==> src/rtl/shift_arbiter_ctrl_pkg.sv <==
// Shared constants, operation and FSM encodings for the shift arbiter.
// Also hosts the rotate-right primitive used by the shared datapath.
package shift_arbiter_ctrl_pkg;

  localparam int W     = 16;
  localparam int CW    = 4;
  localparam int STATW = 8;

  typedef enum logic [1:0] {
    OP_SLL = 2'b00,
    OP_SRA = 2'b01,
    OP_ROR = 2'b10,
    OP_RSV = 2'b11
  } op_e;

  typedef enum logic [1:0] {
    ST_IDLE = 2'b00,
    ST_EXEC = 2'b01,
    ST_RESP = 2'b10
  } state_e;

  function automatic logic [W-1:0] ror16(input logic [W-1:0] d, input logic [CW-1:0] k);
    logic [2*W-1:0] dbl;
    dbl = {d, d} >> k;
    return dbl[W-1:0];
  endfunction

endpackage

==> src/rtl/shift_arbiter_ctrl_shift_core.sv <==
// Combinational shared datapath: one rotate-right unit, with masking for SLL
// and sign fill for SRA layered on top of the rotated value.
module shift_core
  import shift_arbiter_ctrl_pkg::*;
(
  input  op_e           op,
  input  logic [W-1:0]  data,
  input  logic [CW-1:0] cnt,
  output logic [W-1:0]  result,
  output logic          err
);

  logic [CW-1:0] left_amt;
  logic [W-1:0]  rot_right;
  logic [W-1:0]  rot_left;
  logic [W-1:0]  low_mask;
  logic [W-1:0]  high_mask;

  // A left shift by k is a right rotate by (16-k) mod 16, i.e. the two's complement of k.
  assign left_amt  = ~cnt + CW'(1);
  assign rot_right = ror16(data, cnt);
  assign rot_left  = ror16(data, left_amt);
  assign low_mask  = (W'(1) << cnt) - W'(1);
  assign high_mask = ~({W{1'b1}} >> cnt);

  always_comb begin
    // NOTE: every output gets a default before the case so no latch is inferred.
    result = rot_right;
    err    = 1'b0;
    case (op)
      OP_SLL:  result = rot_left & ~low_mask;
      OP_SRA:  result = (rot_right & ~high_mask) | (data[W-1] ? high_mask : '0);
      OP_ROR:  result = rot_right;
      default: begin
        result = data;
        err    = 1'b1;
      end
    endcase
  end

endmodule

==> src/rtl/shift_arbiter_ctrl.sv <==
// Round-robin arbiter for two requesters sharing one shift datapath:
// IDLE grants and captures operands, EXEC computes, RESP holds the result until taken.
module shift_arbiter_ctrl
  import shift_arbiter_ctrl_pkg::*;
(
  input  logic             clk,
  input  logic             rst_n,
  input  logic             req0_valid,
  output logic             req0_ready,
  input  logic [1:0]       req0_op,
  input  logic [W-1:0]     req0_data,
  input  logic [CW-1:0]    req0_cnt,
  input  logic             req1_valid,
  output logic             req1_ready,
  input  logic [1:0]       req1_op,
  input  logic [W-1:0]     req1_data,
  input  logic [CW-1:0]    req1_cnt,
  output logic             rsp_valid,
  input  logic             rsp_ready,
  output logic [W-1:0]     rsp_data,
  output logic             rsp_id,
  output logic             rsp_err,
  output logic             busy,
  output logic [STATW-1:0] done0_cnt,
  output logic [STATW-1:0] done1_cnt
);

  state_e            state_q, state_d;
  logic              rr_ptr_q, rr_ptr_d;
  op_e               op_q, op_d;
  logic [W-1:0]      data_q, data_d;
  logic [CW-1:0]     cnt_q, cnt_d;
  logic              id_q, id_d;
  logic              rsp_valid_q, rsp_valid_d;
  logic [W-1:0]      rsp_data_q, rsp_data_d;
  logic              rsp_id_q, rsp_id_d;
  logic              rsp_err_q, rsp_err_d;
  logic [STATW-1:0]  done0_cnt_q, done0_cnt_d;
  logic [STATW-1:0]  done1_cnt_q, done1_cnt_d;

  logic              in_idle;
  logic              any_req;
  logic              grant_id;
  logic [W-1:0]      core_result;
  logic              core_err;

  // A lone requester wins outright; rr_ptr only breaks ties.
  assign in_idle  = (state_q == ST_IDLE);
  assign any_req  = req0_valid | req1_valid;
  assign grant_id = (req0_valid && req1_valid) ? rr_ptr_q : req1_valid;

  // Ready is masked by rst_n so nothing looks accepted while reset is held.
  assign req0_ready = rst_n && in_idle && any_req && !grant_id;
  assign req1_ready = rst_n && in_idle && any_req &&  grant_id;

  shift_core u_shift_core (
    .op     (op_q),
    .data   (data_q),
    .cnt    (cnt_q),
    .result (core_result),
    .err    (core_err)
  );

  always_comb begin
    state_d     = state_q;
    rr_ptr_d    = rr_ptr_q;
    op_d        = op_q;
    data_d      = data_q;
    cnt_d       = cnt_q;
    id_d        = id_q;
    rsp_valid_d = rsp_valid_q;
    rsp_data_d  = rsp_data_q;
    rsp_id_d    = rsp_id_q;
    rsp_err_d   = rsp_err_q;
    done0_cnt_d = done0_cnt_q;
    done1_cnt_d = done1_cnt_q;
    case (state_q)
      ST_IDLE: begin
        if (any_req) begin
          id_d     = grant_id;
          op_d     = grant_id ? op_e'(req1_op) : op_e'(req0_op);
          data_d   = grant_id ? req1_data : req0_data;
          cnt_d    = grant_id ? req1_cnt  : req0_cnt;
          rr_ptr_d = ~grant_id;
          state_d  = ST_EXEC;
        end
      end
      ST_EXEC: begin
        rsp_data_d  = core_result;
        rsp_err_d   = core_err;
        rsp_id_d    = id_q;
        rsp_valid_d = 1'b1;
        state_d     = ST_RESP;
      end
      ST_RESP: begin
        if (rsp_ready) begin
          rsp_valid_d = 1'b0;
          if (rsp_id_q) done1_cnt_d = done1_cnt_q + STATW'(1);
          else          done0_cnt_d = done0_cnt_q + STATW'(1);
          state_d = ST_IDLE;
        end
      end
      default: state_d = ST_IDLE;
    endcase
  end

  always_ff @(posedge clk or negedge rst_n) begin
    if (!rst_n) begin
      state_q     <= ST_IDLE;
      rr_ptr_q    <= 1'b0;
      // NOTE: operand registers are reset too, so a dropped operation leaves no stale data behind.
      op_q        <= OP_SLL;
      data_q      <= '0;
      cnt_q       <= '0;
      id_q        <= 1'b0;
      rsp_valid_q <= 1'b0;
      rsp_data_q  <= '0;
      rsp_id_q    <= 1'b0;
      rsp_err_q   <= 1'b0;
      done0_cnt_q <= '0;
      done1_cnt_q <= '0;
    end else begin
      // NOTE: non-blocking assignments keep every flop sampling pre-edge values.
      state_q     <= state_d;
      rr_ptr_q    <= rr_ptr_d;
      op_q        <= op_d;
      data_q      <= data_d;
      cnt_q       <= cnt_d;
      id_q        <= id_d;
      rsp_valid_q <= rsp_valid_d;
      rsp_data_q  <= rsp_data_d;
      rsp_id_q    <= rsp_id_d;
      rsp_err_q   <= rsp_err_d;
      done0_cnt_q <= done0_cnt_d;
      done1_cnt_q <= done1_cnt_d;
    end
  end

  assign rsp_valid = rsp_valid_q;
  assign rsp_data  = rsp_data_q;
  assign rsp_id    = rsp_id_q;
  assign rsp_err   = rsp_err_q;
  assign busy      = !in_idle;
  assign done0_cnt = done0_cnt_q;
  assign done1_cnt = done1_cnt_q;

endmodule

==> config.mk <==
export PLATFORM = ihp-sg13g2
export DESIGN_NAME = shift_arbiter_ctrl
export DESIGN_NICKNAME = d
export VERILOG_FILES = /design/src/rtl/shift_arbiter_ctrl_pkg.sv /design/src/rtl/shift_arbiter_ctrl_shift_core.sv /design/src/rtl/shift_arbiter_ctrl.sv
export SDC_FILE = /design/constraint.sdc
export NUM_CORES = 1
export LEC_CHECK = 0
export BUFFER_PORTS_ARGS = -buffer_cell sg13g2_buf_2
export CAP_MARGIN = 20
export CORE_ASPECT_RATIO = 1.2
export CORE_MARGIN = 22
export CORE_UTILIZATION = 40
export DETAILED_ROUTE_END_ITERATION = 6
export PLACE_DENSITY = 0.56
export SYNTH_ARGS = -nofsm -noshare
export SYNTH_HDL_FRONTEND = slang
export SYNTH_HIERARCHICAL = 1
export SYNTH_SLANG_ARGS = --single-unit
==> constraint.sdc <==
create_clock -name clk -period 4 [get_ports clk]
set_input_delay 0.8 -clock clk [delete_from_list [all_inputs] [get_ports clk]]
set_output_delay 0.8 -clock clk [all_outputs]
set_load 0.05 [all_outputs]
Yosys cells after proc, flatten, opt, wreduce, memory -nomap -nowiden
Index checks and enable logic that the tools add are counted.

Register bits after elaboration: 61. Input bits: 49. Output and inout port bits: 38. Logic and storage cells: 64.

Shift-type cells: 4. Reduce and logical (&&, ||, !) cells: 16. Bitwise logic cells: 10. Equality and inequality tests: 6. Muxes and demuxes: 12. $add $sub $neg: 4.

Operators with widths (number): right shift 32 x 4 -> 16 bit (2); NOT 16 bit (3); case mux 16 bit (3 select lines) (1); bitwise AND 16 bit (2); two-way mux 16 bit (2); adder 8 x 1 -> 8 bit, second input constant (2); bitwise OR 16 bit (1); << shifter 1 x 4 -> 16 bit, first input constant (1); right shift 16 x 4 -> 16 bit, first input constant (1); subtractor 16 x 2 -> 16 bit, second input constant (1); two-way mux 2 bit (3); case mux 2 bit (3 select lines) (1); AND reduction 2 bit (3); AND reduction 3 bit (2); logical AND 1 bit (5); adder 4 x 1 -> 4 bit, second input constant (1); == test 2 x 1 -> 1 bit, second input constant (2); == test 2 bit, second input constant (2); zero test 2 bit (2); two-way mux 4 bit (1); NOT 4 bit (1); two-way mux 1 bit (3); OR reduction 3 bit (1); zero test 1 bit (2); 6 further kinds (7).

Depth between registers and ports, before layout
Gate-level depths: netlist of run 1.

Word-level depth: 6. Gate-level depth with buffers: 10. Gate-level depth less buffers: 7.

Hierarchy
The synthesis of run 1 kept the hierarchy.

Modules (own cells, without submodules): shift_arbiter_ctrl (area an instance 5107.5 um^2, instances 1, sequential area each 2988.3 um^2, cells an instance 258); shift_core (area an instance 4308.5 um^2, instances 1, sequential area each 0.0 um^2, cells an instance 303).

Worst setup path after synthesis of run 1
OpenSTA, ideal clock, no wires.

Path kind: input to output. Start: input req1_valid. End: output req0_ready. Cell stages on the path: 5. Data required time: 3.200 ns. Setup slack: 1.685 ns. Data arrival time: 1.515 ns. Buffers on the path: 2. Cells stage by stage: buf_2 nand2_2 buf_2 nand3_1 nor2_1.

Cells in the longest elaborated chain, start to end: 4.

Ends and longest elaborated chain: start: declaration (RTL line shift_arbiter_ctrl.sv:13) `input logic req1_valid,`; logical AND 1 bit (RTL line shift_arbiter_ctrl.sv:50) `assign grant_id = (req0_valid && req1_valid) ? rr_ptr_q : req1_valid;`; two-way mux 1 bit (RTL line shift_arbiter_ctrl.sv:50); zero test 1 bit (RTL line shift_arbiter_ctrl.sv:53) `assign req0_ready = rst_n && in_idle && any_req && !grant_id;`; logical AND 1 bit * (RTL line shift_arbiter_ctrl.sv:53); end: declaration (RTL line shift_arbiter_ctrl.sv:9) `output logic req0_ready,`.

Every way passes the cells marked *; elsewhere a longest branch is shown, timed or not.

Worst setup path after layout of run 1
Start: register cnt_q[1]. End: register rsp_data_q[4] (netlist: rsp_data[4]).

Cells in the longest elaborated chain, start to end: 6.

Ends and longest elaborated chain: start: declaration (RTL line shift_arbiter_ctrl.sv:32) `logic [CW-1:0] cnt_q, cnt_d;`; start signal: assignment (RTL line shift_arbiter_ctrl.sv:128) `cnt_q <= cnt_d;`; branches (longest 5 deep; another with adder 4 x 1 -> 4 bit); case mux 16 bit (3 select lines) * (RTL line shift_arbiter_ctrl_shift_core.sv:30) `case (op)`; via core_result[4] (RTL line shift_arbiter_ctrl.sv:44) `logic [W-1:0] core_result;`; end signal: assignment (RTL line shift_arbiter_ctrl.sv:131) `rsp_data_q <= rsp_data_d;`; end: declaration (RTL line shift_arbiter_ctrl.sv:35) `logic [W-1:0] rsp_data_q, rsp_data_d;`.

Mark *: on every way through the listed nets, which the timed path passes. A chain may end at the register's enable or synchronous reset.

==> results of run 1 <==
==> through the flow <==
stage / instance area [µm²] / std cells / hold WS [ns] / setup slack [ns]
after floorplan: 9420 / 561 / 0.264 / 1.68
after global placement: 10200 / 670 / 0.266 / 1.73
after detailed placement: 10200 / 670 / 0.268 / 1.63
after CTS: 10900 / 690 / 0.280 / 1.59
after global routing: 10900 / 690 / 0.292 / 1.39
final: 10900 / 690 / 0.276 / 1.53
==> Yosys cell counts (7+ instances only) <==
| cell type | n |
|---|---|
| a21oi_1 | 18 |
| a22oi_1 | 19 |
| buf_1 | 37 |
| buf_2 | 23 |
| dfrbpq_1 | 61 |
| inv_1 | 13 |
| mux2_1 | 51 |
| mux4_1 | 40 |
| nand2_1 | 36 |
| nand2b_1 | 7 |
| nand3_1 | 47 |
| nand4_1 | 54 |
| nor2_1 | 24 |
| nor3_1 | 8 |
| o21ai_1 | 48 |
| xor2_1 | 12 |
==> how the worst max path moves through the flow <==
stage	startpoint	end	slack, ns	depth (start not counted)
final	cnt_q[1]	rsp_data[4]	1.53	11
after global routing	cnt_q[1]	rsp_data[4]	1.39	11
after CTS	cnt_q[1]	rsp_data[4]	1.59	11
after detailed placement	cnt_q[1]	rsp_data[4]	1.63	11
after global placement	cnt_q[0]	rsp_data[13]	1.73	10
after floorplan	req1_valid	req0_ready	1.68	5
==> cell type report <==
type,instances,area (µm²)
Fill cell,1361,12300
Multi-Input combinational cell,415,5630
Sequential cell,61,2990
Timing Repair Buffer,181,1470
Clock buffer,17,749
Inverter,13,70.8
Clock inverter,3,16.3
==> where the power goes <==
part	internal [mW]	switching, mW
sequential	1.17	0.156
clock	0.600	0.232
combinational	1.35	1.64
==> cells in the final DEF (no fill, tap or decap), types with 2 or more instances in the layout <==
| master | count |
|---|---|
| nor2_1 | 24 |
| xnor2_1 | 6 |
| nor4_1 | 6 |
| nor2b_1 | 4 |
| nand2_1 | 36 |
| inv_1 | 16 |
| mux4_1 | 40 |
| nand3_1 | 47 |
| a22oi_1 | 19 |
| a21o_1 | 5 |
| and2_1 | 5 |
| or2_1 | 3 |
| o21ai_1 | 48 |
| nor2_2 | 3 |
| a221oi_1 | 3 |
| and3_1 | 5 |
| nand2b_1 | 7 |
| xor2_1 | 12 |
| nand3b_1 | 3 |
| nor3_1 | 8 |
| nand2_2 | 2 |
| dfrbpq_1 | 61 |
| buf_16 | 16 |
| nand4_1 | 54 |
| a21oi_1 | 18 |
| buf_1 | 95 |
| buf_2 | 86 |
| mux2_1 | 51 |
==> registers in the layout, summed over array words and instances (netlist names) <==
| name | cells |
|---|---|
| cnt_q | 4 |
| data_q | 16 |
| done0_cnt | 8 |
| done1_cnt | 8 |
| id_q | 1 |
| op_q | 2 |
| rr_ptr_q | 1 |
| rsp_data | 16 |
| rsp_err | 1 |
| rsp_id | 1 |
| rsp_valid | 1 |
| state_q | 2 |
==> metal layers <==
layer,vias up,GRT usage
Metal4,4,0.00587
Metal1,2452,-
Metal2,2359,0.192
Metal5,-,0
Metal3,211,0.128
==> critical path, stage by stage, from the launching register on <==
cell and delay [ns]:
dfrbpq_1 0.27, buf_1 0.32, buf_1 0.28, buf_1 0.27, buf_1 0.25, buf_1 0.19, mux4_1 0.23, mux2_1 0.16
a22oi_1 0.09, o21ai_1 0.06, a21o_1 0.11, mux2_1 0.11
==> logic make-up after synthesis <==
kind of cell    after synthesis
compound gates               93
xor+xnor                     18
buf+inv                      85
flops                        61
mux                          92
simple gates                212
==> reports/qor.csv, run 1 <==
metric,value,unit
Slew Limit Fails,0,
simple-gate portion of the synthesized area,0.211,
largest net degree at the start of global routing,17,
max-fanout violation count,1,
die height,212,µm
die area,39000,µm²
ys flop type,dfrbpq_1,
Worst R2R Setup Slack,1.53,ns
post-synthesis compound-gate area fraction,0.0968,
n_diodes,0,
Tot GR Track Use,0.0795,
Routability Congestion,0.587,
post-cts sizing count,0,
Worst Path Max Fanout,8,
area share of xor/xnor cells in the synthesized design,0.0277,
final worst path period need,2.47,ns
RSZ-0062 raised after global routing,false,
synth top area cells,"dfrbpq_1 (32%), mux4_1 (16%), mux2_1 (9.8%)",
Max Cap Violations,0,
P_leak,839,nW
DRT Wirelength,23000,µm
kind of critical path,flop to flop,
Metal2 WL,10900,µm
synthesized area,9420,µm²
clock tree root driver cell,buf_8,
syn_nets,610,
Hold Crit Class,flop to flop,
CTS Buffer Depth,2,
PwrDens,471,nW/µm²
synthesized area per cell,16.8,µm²
worst slew pin tran,0.383,ns
Final ANT Viol Nets,0,
Num CTS Buffers,17,
worst r2r src,cnt_q[1],
setup violators final,0,
Syn Inst Count,561,
Synth top area share,0.317,
Final Power,5.15,mW
"area leader, netlist",dfrbpq_1,
area delta synth->final,16.0,%
share of layout cells above drive strength 1,0.162,
Startpoint Class,flop,
"CTS clk-pin slew, worst paths",0.03,ns
Worst EP required,4.16,ns
"Setup Fix Bufs, Post-CTS",0,
run status,finished with violations,
hold depth,1,
Metal4 WL post-DR,1590,µm
DIE WIDTH,184,µm
vias in the first global route,5116,
Post-route DRC,0,
Fin Clk Skew,0.0190,ns
first-pass GRT wire length,35400,µm
Routed Metal3 length,10500,µm
Total Nets Final,738,
Max Freq,404,MHz
period utilization,0.618,
#FFs+latches synth,61,
hold path start,done0_cnt[7],
yosys warns,4,
Initial Util,0.405,
Tap Cells,0,
post-synthesis sequential area ratio,0.317,
drt via density,7.28,
Synth cell types,36,
worst-skew pair later-pin latency,0.30,ns
DRT iter0 DRCs,391,
final setup TNS,0,ns
Finished Core Util,0.470,
initial antenna violation count,0,
I/O pins,87,
r2r endpoint,rsp_data[4],
input/output buffers,86,
grt ovf,0,
Hold Buf Count CTS,0,
peak supply drop,13.8,mV
R2R depth,11,
top routing layer in use,Metal5,
CTS tree,done,
core area,23200,µm²
DR vias,5026,
DRT Pass-1 Iters,5,
Max-slew headroom,0.847,
H-tree Lvls,4,
Final Hold Vio Count,0,
DP Wirelength,18600,µm
hold path endpoint,done0_cnt[7],
CP Capture Type,flop,
main combinational cell family by area after synthesis,multiplexers,
failing checks,max-fanout violations,
mux cell area share after synthesis,0.262,
Worst Path Arrival,2.64,ns
Clock Sinks,61,
# rows,44,
DR WL/cell,33.3,µm
Power figures use the tool's default switching activity.
==> inputs of run 2 (changes only) <==
Settings changed: PLACE_DENSITY 0.56 to 0.58.
Clock period 4 ns to 2 ns, I/O delays scaled along.
==> reports/qor.csv, run 2 (synthesis results as in run 1) <==
metric,value,unit
# rows,44,
Total Nets Final,740,
"slowest stage delay, CP",0.31,ns
P_leak,838,nW
Worst R2R Setup Slack,0.23,ns
WP buf/inv,2,
Worst Path Max Fanout,8,
DRT iter0 DRCs,349,
hold path start,done0_cnt[7],
die area,39000,µm²
R2R depth,9,
peak supply drop,13.1,mV
CTS tree,done,
n_diodes,0,
I/O pins,87,
"CTS clk-pin slew, worst paths",0.03,ns
Post-route DRC,0,
Final ANT Viol Nets,0,
CP Cell Sequence,buf_1 -> buf_1 -> nand2_2 -> nor2_1 -> nor2_1 -> mux2_1 -> a221oi_1 -> nand2_1 -> mux2_1,
area delta synth->final,16.9,%
Routability Congestion,0.595,
Crit path max-delay family,simple AND/OR/NAND/NOR gates,
final worst path period need,1.77,ns
DR WL/cell,33.1,µm
initial antenna violation count,0,
DR vias,5141,
CP Capture Type,flop,
core area,23200,µm²
Placed Area,10200,µm²
Clock Sinks,61,
Initial Util,0.405,
Max Freq,564,MHz
Startpoint Class,flop,
"commonest non-fill, non-tap cell in the layout",buf_2,
post-cts sizing count,0,
grt ovf,0,
max-fanout violation count,1,
first-pass GRT wire length,34900,µm
r2r endpoint,rsp_data[9],
DRT Pass-1 Iters,5,
Fin Clk Skew,0.00596,ns
input/output buffers,86,
period utilization,0.887,
Stages on worst setup path,9,
post-route cell area,11000,µm²
largest net degree at the start of global routing,17,
Slew Limit Fails,0,
most frequent cells in the layout,"buf_2 (92), buf_1 (87), dfrbpq_1 (61)",
filler instances,1336,
DRT Wirelength,22900,µm
Hold Buf Count CTS,0,
final worst slack,0.227,ns
CTS Buffer Depth,2,
Final Hold Vio Count,0,
"Setup Fix Bufs, Post-CTS",0,
clock tree root driver cell,buf_8,
RSZ-0062 raised after global routing,false,
final setup TNS,0,ns
worst r2r src,cnt_q[0],
drt via density,7.43,
run status,finished with violations,
FF/Latch Area,2990,µm²
failing checks,max-fanout violations,
Max-slew headroom,0.858,
worst slew pin tran,0.357,ns
Tap Cells,0,
H-tree Lvls,4,
DP Wirelength,18700,µm
Place WS,0.278,ns
worst setup path endpoint,rsp_data[9],
Max Cap Violations,0,
Worst Path Arrival,1.95,ns
Hold Crit Class,flop to flop,
Crit-path slowest cell,buf_1,
share of layout cells above drive strength 1,0.176,
Tot GR Track Use,0.0791,
Worst EP required,2.18,ns
setup violators final,0,
Crit. Startpoint,cnt_q[0],
vias in the first global route,5048,
worst-skew pair later-pin latency,0.29,ns
die height,212,µm
kind of critical path,flop to flop,
Multi-input gate area,5630,µm²
Num CTS Buffers,17,
Finished Core Util,0.474,
PwrDens,942,nW/µm²
DIE WIDTH,184,µm
-- run 2: changes by cell type in the layout (fill, tap and decap cells not counted), sizes merged --
cell  previous run  this run
buf            198       200
-- run 2: how the worst min path moves through the flow --
stage	depth (start not counted)	end	slack [ns]
after global routing	3	data_q[5]	0.28
after detailed placement	1	done0_cnt[7]	0.27
final	1	done0_cnt[7]	0.28
after floorplan	2	rsp_id	0.26
after global placement	1	done1_cnt[7]	0.27
after CTS	3	data_q[0]	0.28
-- run 2: metal layers --
layer	global-route usage	wire, µm	share of wire	up-vias
Metal4	0.00495	1870	0.082	6
Metal2	0.195	10700	0.47	2414
Metal3	0.125	10300	0.45	263
Metal5	0	40	0.0017	-
Metal1	-	-	-	2458
-- run 2: metrics by stage --
stage | total power [mW] | hold slack [ns] | std cells
after floorplan | 7.27 | 0.264 | 561
after global placement | 8.58 | 0.266 | 672
after detailed placement | 8.63 | 0.272 | 672
after CTS | 10.3 | 0.279 | 692
after global routing | 10.9 | 0.281 | 692
final | 10.4 | 0.276 | 692
-- run 2: final cells by class --
type                            count  share of cell area
Multi-Input combinational cell    415               0.512
Sequential cell                    61               0.272
Timing Repair Buffer              183               0.141
Clock buffer                       17              0.0681
Inverter                           13             0.00643
Clock inverter                      3             0.00148
-- run 2: worst register-to-register path: stages, from the launching register on --
cell and delay, ns:
dfrbpq_1 0.22, buf_1 0.17, buf_1 0.31, nand2_2 0.16, nor2_1 0.22, nor2_1 0.08
mux2_1 0.13, a221oi_1 0.16, nand2_1 0.10, mux2_1 0.12
-- run 2: power by group --
group | internal (mW) | total (mW) | switching (mW)
Clock | 1.20 | 1.67 | 0.469
Sequential | 2.35 | 2.71 | 0.362
Combinational | 2.77 | 5.98 | 3.21
Total | 6.32 | 10.4 | 4.04
==> inputs of run 3 (changes only) <==
Settings changed: CORE_ASPECT_RATIO 1.2 to unset, PLACE_DENSITY 0.58 to 0.56.
Clock period 2 ns to 1.68 ns, I/O delays scaled along.
==> reports/qor.csv, run 3 (synthesis results as in run 1) <==
metric,value,unit
Slew Limit Fails,0,
die height,197,µm
Final Power,12.6,mW
area delta synth->final,19.5,%
worst-skew pair later-pin latency,0.30,ns
Tap Cells,0,
Switching Share,0.391,
core area,23200,µm²
Max-slew headroom,0.828,
Tot GR Track Use,0.0821,
most frequent cells in the layout,"buf_2 (108), buf_1 (94), dfrbpq_1 (61)",
"slowest stage delay, CP",0.31,ns
Metal4 GRT Util,0.00286,
grt ovf,0,
run status,finished with violations,
Initial Util,0.407,
DIE WIDTH,197,µm
Stages on worst setup path,9,
Crit-path slowest cell,mux4_1,
# rows,40,
drt via density,7.29,
filler instances,1377,
n_diodes,0,
CP Cell Sequence,buf_2 -> buf_2 -> mux4_1 -> buf_4 -> mux2_1 -> a22oi_1 -> a21oi_1 -> or3_1 -> mux2_1,
Max Freq,626,MHz
vias in the first global route,5344,
FF/Latch Area,2990,µm²
net switching power,4.90,mW
CTS tree,done,
max-fanout violation count,1,
largest net degree at the start of global routing,17,
DRT Wirelength,23900,µm
DP Wirelength,19400,µm
CP Capture Type,flop,
die area,39000,µm²
worst slew pin tran,0.432,ns
DRT iter0 DRCs,433,
DRT Pass-1 Iters,4,
setup violators final,0,
final worst path period need,1.60,ns
Worst Path Arrival,1.78,ns
initial antenna violation count,0,
final setup TNS,0,ns
share of layout cells above drive strength 1,0.198,
Max Cap Violations,0,
failing checks,max-fanout violations,
DR vias,5234,
hold depth,3,
Multi-input gate area,5630,µm²
Metal2 GRT Util,0.197,
Final Hold Vio Count,0,
Clock Sinks,61,
WP buf/inv,3,
Fin Clk Skew,0.00403,ns
Power Internal,7.65,mW
RSZ-0062 raised after global routing,false,
peak supply drop,22.8,mV
power share of the clock group,0.158,
Gate power share,0.587,
I/O pins,87,
Post-route DRC,0,
H-tree Lvls,4,
DR WL/cell,33.3,µm
Final ANT Viol Nets,0,
Crit path max-delay family,multiplexers,
Routability Congestion,0.595,
R2R depth,9,
Sequential Power Share,0.256,
gr busiest metal,Metal2,
CTS Buffer Depth,2,
Hold Crit Class,primary input to flop,
Num CTS Buffers,17,
P_leak,811,nW
Metal3 usage,0.136,
"CTS clk-pin slew, worst paths",0.03,ns
"commonest non-fill, non-tap cell in the layout",buf_2,
period utilization,0.951,
clock tree root driver cell,buf_8,
Startpoint Class,flop,
first-pass GRT wire length,36500,µm
Worst EP required,1.86,ns
kind of critical path,flop to flop,
Total Nets Final,766,
input/output buffers,86,
PwrDens,1120,nW/µm²
Worst Path Max Fanout,8,
==> run 3: cell types whose count changed in the layout (fill, tap and decap cells not counted) <==
cell	delta
nor2_1	-1
nor2_2	+1
buf_2	+16
buf_1	+7
buf_4	+3
==> run 3: final timing paths <==
kind / from / endpoint / slack [ns]
setup / recovery: cnt_q[0] / rsp_data[5] / 0.08
setup reg to reg: cnt_q[0] / rsp_data[5] / 0.08
hold / removal: req1_data[3] / data_q[3] / 0.23
hold reg to reg: done1_cnt[7] / done1_cnt[7] / 0.28
min in group asynchronous: rst_n / done1_cnt[4] / 0.37
max in group asynchronous: rst_n / cnt_q[3] / 0.79
==> run 3: final cells by class <==
cell class	instances	area share
Sequential cell	61	0.266
Timing Repair Buffer	209	0.159
Clock buffer	17	0.0666
Clock inverter	3	0.00145
Multi-Input combinational cell	415	0.501
Inverter	13	0.00629
==> run 3: per-stage QoR <==
stage	cells	worst slack (ns)	cell area, µm²	util	hold WS [ns]
4_1_cts	714	0.0956	11200	0.484	0.211
3_3_place_gp	694	0.103	10400	0.451	0.269
6_report	718	0.0829	11200	0.486	0.232
3_5_place_dp	694	0.108	10400	0.451	0.271
5_1_grt	718	0.00230	11200	0.486	0.213
2_1_floorplan	561	0.244	9420	-	0.264
==> run 3: worst reg2reg max path, stage delays in order, from the launching register on <==
cell	delay, ns
dfrbpq_1	0.18
buf_2	0.11
buf_2	0.18
mux4_1	0.31
buf_4	0.10
mux2_1	0.15
a22oi_1	0.10
a21oi_1	0.08
or3_1	0.15
mux2_1	0.11
==> run 3: power by group through the flow <==
| stage | logic, mW | clock network (mW) | registers (mW) |
|---|---|---|---|
| 2_1_floorplan | 5.20 | 0 | 3.45 |
| 3_3_place_gp | 7.12 | 0 | 3.22 |
| 3_5_place_dp | 7.18 | 0 | 3.23 |
| 4_1_cts | 7.20 | 2.01 | 3.22 |
| 5_1_grt | 7.83 | 2.07 | 3.28 |
| 6_report | 7.37 | 1.98 | 3.21 |
==> run 3: what timing repair did <==
item                                    CTS  global route
endpoints found under the setup margin    0             4
endpoints found under the hold margin     0             0
setup buffers                             0             4
gates resized for setup                   0             3
hold buffers                              0             0
==> run 3: routing by layer <==
layer,share of wire,vias up,wire length (µm)
Metal2,0.47,2433,11200
Metal5,0.0040,-,96
Metal4,0.061,14,1470
Metal1,-,2514,-
Metal3,0.47,273,11200
